===== src/rtl/decimation_stream.sv =====
// decimation_stream: 2x nearest-neighbour downscaler for 8-bit greyscale frames.
// Takes 64-bit words (8 pixels, MSB pixel first) and emits 32-bit words (4 pixels).
// Keeps the even pixel of each horizontal pair on even rows and drops odd rows.
// Build option: define DECIMATION_AVG_EN to emit the rounded mean of each pair
// instead of the even pixel.
module decimation_stream #(
    parameter int IMG_WIDTH  = 320,  // input row width in pixels, multiple of 8
    parameter int IMG_HEIGHT = 240   // input frame height in rows, >= 1
) (
    input  logic        clk,
    input  logic        reset,
    input  logic        in_valid,
    output logic        in_ready,
    input  logic [63:0] in_data,
    input  logic        in_sof,
    output logic        out_valid,
    input  logic        out_ready,
    output logic [31:0] out_data,
    output logic        out_sof,
    output logic        out_eol,
    output logic        frame_done
);

    localparam int WPR   = IMG_WIDTH / 8;
    localparam int COL_W = (WPR > 1) ? $clog2(WPR) : 1;
    localparam int ROW_W = (IMG_HEIGHT > 1) ? $clog2(IMG_HEIGHT) : 1;
    localparam logic [COL_W-1:0] COL_LAST = COL_W'(WPR - 1);
    localparam logic [ROW_W-1:0] ROW_LAST = ROW_W'(IMG_HEIGHT - 1);

    typedef enum logic [1:0] {
        IDLE,
        KEEP,
        DROP
    } state_e;

    state_e            state_q, state_d;
    logic [COL_W-1:0]  col_q, col_d;
    logic [ROW_W-1:0]  row_q, row_d;
    logic              out_valid_q, out_valid_d;
    logic [31:0]       out_data_q, out_data_d;
    logic              out_sof_q, out_sof_d;
    logic              out_eol_q, out_eol_d;
    logic              frame_done_q, frame_done_d;

    logic              out_free;
    logic              accept;
    logic              keep;
    logic [COL_W-1:0]  cur_col;
    logic [ROW_W-1:0]  cur_row;
    logic [ROW_W-1:0]  next_row;
    logic [31:0]       kept_pixels;

`ifdef DECIMATION_AVG_EN
    // Rounded mean of a horizontal pixel pair; the 9-bit sum keeps the carry.
    function automatic logic [7:0] pair_avg(input logic [7:0] a, input logic [7:0] b);
        logic [8:0] sum;
        sum = {1'b0, a} + {1'b0, b} + 9'd1;
        return sum[8:1];
    endfunction

    assign kept_pixels = {pair_avg(in_data[63:56], in_data[55:48]),
                          pair_avg(in_data[47:40], in_data[39:32]),
                          pair_avg(in_data[31:24], in_data[23:16]),
                          pair_avg(in_data[15:8],  in_data[7:0])};
`else
    logic unused_odd_pixels;

    assign kept_pixels = {in_data[63:56], in_data[47:40], in_data[31:24], in_data[15:8]};
    // Odd pixels are intentionally discarded in pure decimation.
    assign unused_odd_pixels = ^{in_data[55:48], in_data[39:32], in_data[23:16], in_data[7:0]};
`endif

    // The single output register can take a new word when empty or draining.
    assign out_free = !out_valid_q || out_ready;

    // Handshake, frame position tracking and output register next-state.
    always_comb begin
        // NOTE: every signal written here gets a default first so no latch is inferred.
        state_d      = state_q;
        col_d        = col_q;
        row_d        = row_q;
        in_ready     = 1'b0;
        accept       = 1'b0;
        cur_col      = col_q;
        cur_row      = row_q;
        next_row     = row_q + ROW_W'(1);
        frame_done_d = 1'b0;
        out_valid_d  = out_valid_q && !out_ready;
        out_data_d   = out_data_q;
        out_sof_d    = out_sof_q;
        out_eol_d    = out_eol_q;

        // A start-of-frame word always becomes a kept word, so in IDLE and DROP
        // it must wait for space in the output register like a KEEP word does.
        case (state_q)
            IDLE: begin
                in_ready = !(in_valid && in_sof) || out_free;
                accept   = in_valid && in_ready && in_sof;
            end
            KEEP: begin
                in_ready = out_free;
                accept   = in_valid && in_ready;
            end
            DROP: begin
                in_ready = !(in_valid && in_sof) || out_free;
                accept   = in_valid && in_ready;
            end
            default: state_d = IDLE;
        endcase

        // Start of frame (including a mid-frame resync) restarts at row 0, col 0.
        if (accept && in_sof) begin
            cur_col = '0;
            cur_row = '0;
        end
        next_row = cur_row + ROW_W'(1);
        keep     = accept && (in_sof || (state_q == KEEP));

        if (accept) begin
            if (cur_col == COL_LAST) begin
                col_d = '0;
                if (cur_row == ROW_LAST) begin
                    row_d        = '0;
                    state_d      = IDLE;
                    frame_done_d = 1'b1;
                end else begin
                    row_d   = next_row;
                    state_d = next_row[0] ? DROP : KEEP;
                end
            end else begin
                col_d   = cur_col + COL_W'(1);
                row_d   = cur_row;
                state_d = (state_q == IDLE) ? KEEP : (in_sof ? KEEP : state_q);
            end
        end

        if (keep) begin
            out_valid_d = 1'b1;
            out_data_d  = kept_pixels;
            out_sof_d   = (cur_row == '0) && (cur_col == '0);
            out_eol_d   = (cur_col == COL_LAST);
        end
    end

    // State, counters and output register; reset drops any pending output word.
    always_ff @(posedge clk or posedge reset) begin
        // NOTE: sequential state uses non-blocking assignments only.
        if (reset) begin
            state_q      <= IDLE;
            col_q        <= '0;
            row_q        <= '0;
            out_valid_q  <= 1'b0;
            out_data_q   <= '0;
            out_sof_q    <= 1'b0;
            out_eol_q    <= 1'b0;
            frame_done_q <= 1'b0;
        end else begin
            state_q      <= state_d;
            col_q        <= col_d;
            row_q        <= row_d;
            out_valid_q  <= out_valid_d;
            out_data_q   <= out_data_d;
            out_sof_q    <= out_sof_d;
            out_eol_q    <= out_eol_d;
            frame_done_q <= frame_done_d;
        end
    end

    assign out_valid  = out_valid_q;
    assign out_data   = out_data_q;
    assign out_sof    = out_sof_q;
    assign out_eol    = out_eol_q;
    assign frame_done = frame_done_q;

endmodule

===== config.mk =====
export PLATFORM = asap7
export DESIGN_NAME = decimation_stream
export DESIGN_NICKNAME = d
export VERILOG_FILES = /design/src/rtl/decimation_stream.sv
export SDC_FILE = /design/constraint.sdc
export NUM_CORES = 1
export LEC_CHECK = 0
export BUFFER_PORTS_ARGS = -buffer_cell BUFx4_ASAP7_75t_R
export CORE_ASPECT_RATIO = 0.8
export CORE_MARGIN = 1.2
export CORE_UTILIZATION = 51
export CORNER = BC
export CTS_CLUSTER_SIZE = 25
export DETAILED_ROUTE_END_ITERATION = 6
export PLACE_DENSITY = 0.89
export SYNTH_ARGS = -nofsm -noshare
export SYNTH_HDL_FRONTEND = slang
export SYNTH_SLANG_ARGS = --single-unit

===== constraint.sdc =====
# times in ps, capacitances in fF
create_clock -name clk -period 300 [get_ports clk]
set_clock_uncertainty 10 [all_clocks]
set_input_delay 60 -clock clk [delete_from_list [all_inputs] [get_ports clk]]
set_output_delay 60 -clock clk [all_outputs]
set_load 1 [all_outputs]

==> impl_metrics.csv <==
group,metric,value,unit
placed_design,io_buffers,73,
drt,drt-total-wl,777,um
synth,synthArstFlopShare,100,%
final_layout,final_core_util,68.5,%
clocking,post-cts-setup-buffers,0,
clocking,cts-resized-gates,0,
worst_setup_path,path_cells,"INVx1 -> AOI221x1 -> AO32x2 -> BUFx6f -> NOR2x1 -> AO21x1",
power_and_ir_drop,seqPwrFrac,40.6,%
worst_setup_path,path_class,"flop to flop",
global_routing,grt_pass1_wl,1220,um
worst_setup_path,startpoint,"state_q[0]",
worst_setup_path,slowest_stage,"DFFASRHQNx1",
timing,rsz0062_at_grt,"no",
synth,ys_seq_area_share,50.6,%
hold_path,holdCritStartpoint,"in_data[9]",
job,cap_violations,0,
final_layout,nets,473,
worst_setup_path,endpoint_kind,"flop",
final_layout,finalInstanceArea,50.3,um2
floorplanning,die_h,10.2,um
clocking,cts_tree,"built",
clocking,clock_sinks,52,
clocking,root_buffer,"BUFx2",
global_routing,overflow,0,
drt,route.detailed.drc,0,
floorplanning,die_w,12.2,um
floorplanning,ioPinCount,106,
floorplanning,core,73.5,um2
timing,finalHoldViolCount,0,
hold_path,hp-class,"primary input to flop",
floorplanning,initial_core_util,53.0,%
global_routing,track_usage,7.65,%
drt,routedWlPerCell,1.69,um
final_layout,area_delta_synth_final,29.1,%
timing,worst_pin_slew,112,ps
global_routing,grt_pass1_vias,2625,
worst_setup_path,critPathMaxStageDelay,56,ps
power_and_ir_drop,powerDensity,23500,nW/um2
timing,min_period,247,ps
power_and_ir_drop,p_sw_share,36.5,%
final_layout,drive_gt1_share,29.4,%
synth,synth-main-ff-cell,"DFFASRHQNx1",
drt,drtAntennaViolNets,0,
clocking,clock_path_buffers,2,
placed_design,placed_area,49.6,um2
placed_design,place_hpwl,599,um
worst_setup_path,cp-start-kind,"flop",
clocking,cts.clk_slew.worst_paths,34,ps
final_layout,diodes,0,
timing,tns,0,ps
power_and_ir_drop,pwr-share-comb,48.5,%
synth,ys_warn_count,1,
synth,syn_inst,282,
global_routing,grt_max_degree,53,
outcome,status,"complete, no violations",
clocking,numCtsBuffers,5,
power_and_ir_drop,p_leak,23.5,nW
timing,fmax,4040,MHz
floorplanning,die_area,124,um2
drt,first_pass_iters,3,
floorplanning,num_rows,28,
worst_setup_path,critPathMaxFanout,35,
power_and_ir_drop,p_clk_share,10.9,%
worst_setup_path,path_buf_inv,2,
worst_setup_path,r2r_start,"state_q[0]",
timing,finalCritPeriodShare,82.5,%
synth,syn_area_per_cell,0.138,um2
synth,synth_cell_types,32,
power_and_ir_drop,p_sw,0.431,mW
clocking,clock_latency,44,ps
drt,num_vias,2969,
clocking,cts_hold_buf,0,
placed_design,gp_congestion,0.546,
worst_setup_path,cp_top_family,"compound AO/OA/AOI/OAI gates",
power_and_ir_drop,intPower,0.749,mW
timing,timing.final.max_slew_violations,0,
worst_setup_path,crit_required,321,ps
drt,initialDrtViolationCount,79,
synth,synthesis.area,39.0,um2
timing,slew_headroom,64.9,%
power_and_ir_drop,peakVddDrop,6550,uV
worst_setup_path,arrival,268,ps
synth,synth-seq-cells,52,
clocking,htree_levels,2,
drt,viasPerCell,6.44,
timing,setup_violations,0,
[layout make-up]
cell class / count / area (um2)
inverter: 51 / 2.23
multi-input combinational: 163 / 15.7
clock buffer: 7 / 0.612
fill: 348 / 23.2
timing repair buffer: 79 / 8.03
tap: 56 / 1.63
sequential: 52 / 19.7
clock inverter: 1 / 0.0875
tie: 52 / 2.27
[worst paths after layout]
kind                                endpoint  slack, ps  cells after the start
min in group asynchronous       out_data[25]         42                      3
max in group asynchronous           col_q[0]        210                      3
worst min register to register      col_q[2]         36                      1
worst min-delay path             out_data[1]         20                      2
worst max-delay path            out_data[19]         53                      6
worst max register to register  out_data[19]         53                      6
[stage by stage]
step	instances	setup slack [ps]	power (mW)	hold WS, ps
floorplan	333	61.8	0.853	32.3
finish	461	52.5	1.18	20.2
detailed placement	453	48.6	1.06	35.0
global route	461	51.7	1.22	17.9
global placement	453	49.6	1.05	34.9
CTS	461	59.6	1.18	20.4
[power groups by stage]
stage | sequential (mW) | clock (mW) | combinational, mW
floorplan | 0.468 | 0 | 0.385
CTS | 0.479 | 0.129 | 0.574
detailed placement | 0.487 | 0 | 0.572
global route | 0.487 | 0.136 | 0.598
global placement | 0.484 | 0 | 0.564
finish | 0.479 | 0.128 | 0.572
[kinds of logic after synthesis]
family	count (synthesis)	share of synthesized area [%]
AND/OR/NAND/NOR	91	21.7
AO/OA/AOI/OAI	70	17.7
buffers and inverters	66	9.02
flip-flops	52	50.6
XOR/XNOR	2	0.823
other	1	0.112
[cells in the final DEF, fill, tap and decap left out, types with 2 or more instances in the layout]
cell type / n
OR4x1: 3
AND5x1: 3
OR5x1: 2
OR2x2: 3
OR4x2: 2
DFFASRHQNx1: 52
OR3x4: 3
AND4x1: 5
BUFx4: 73
OR3x1: 6
AOI21x1: 3
OR3x2: 2
AO21x1: 44
OA21x2: 8
AND2x2: 6
AND3x1: 7
BUFx2: 6
NAND2x1: 9
NOR2x1: 39
OA211x2: 3
INVx1: 51
TIEHIx1: 52
BUFx3: 5
OAI21x1: 5
XNOR2x2: 2
[metal layers]
| metal | wire length [um] | vias up | share of wire, % | track usage (%) |
|---|---|---|---|---|
| M5 | 53 | 0 | 6.8 | 2.71 |
| M6 | 0 | 0 | 0 | 0 |
| M3 | 355 | 247 | 46 | 14.7 |
| M2 | 272 | 1562 | 35 | 17.8 |
| M4 | 95 | 52 | 12 | 2.38 |
| M1 | - | 1108 | - | - |
| M7 | 0 | - | 0 | 0 |
[registers in the layout, indices dropped and copies added, names as in the netlist]
name and flops:
out_valid 1, state_q 2, out_eol 1, out_sof 1
frame_done 1, row_q 8, col_q 6, out_data 32
[synthesized netlist by cell type, types with 2 or more instances]
master	instances	share of area (%)
DFFASRHQNx1	52	51
INVx1	51	5.7
AO21x1	44	9.9
NOR2x1	39	8.8
BUFx2	10	1.9
NAND2x1	9	2.0
OA21x2	8	2.1
AND3x1	7	1.6
AND2x2	6	1.3
OR3x1	6	1.3
AND4x1	5	1.3
OAI21x1	5	1.5
AND5x1	3	0.90
AOI21x1	3	0.90
BUFx3	3	0.67
OA211x2	3	0.90
OR2x2	3	0.67
OR3x4	3	1.0
OR4x1	3	0.79
AO32x1	2	0.60
BUFx6f	2	0.75
OR3x2	2	0.52
OR4x2	2	0.60
OR5x1	2	0.60
XNOR2x2	2	0.82
(Power assumes the default switching activity.)
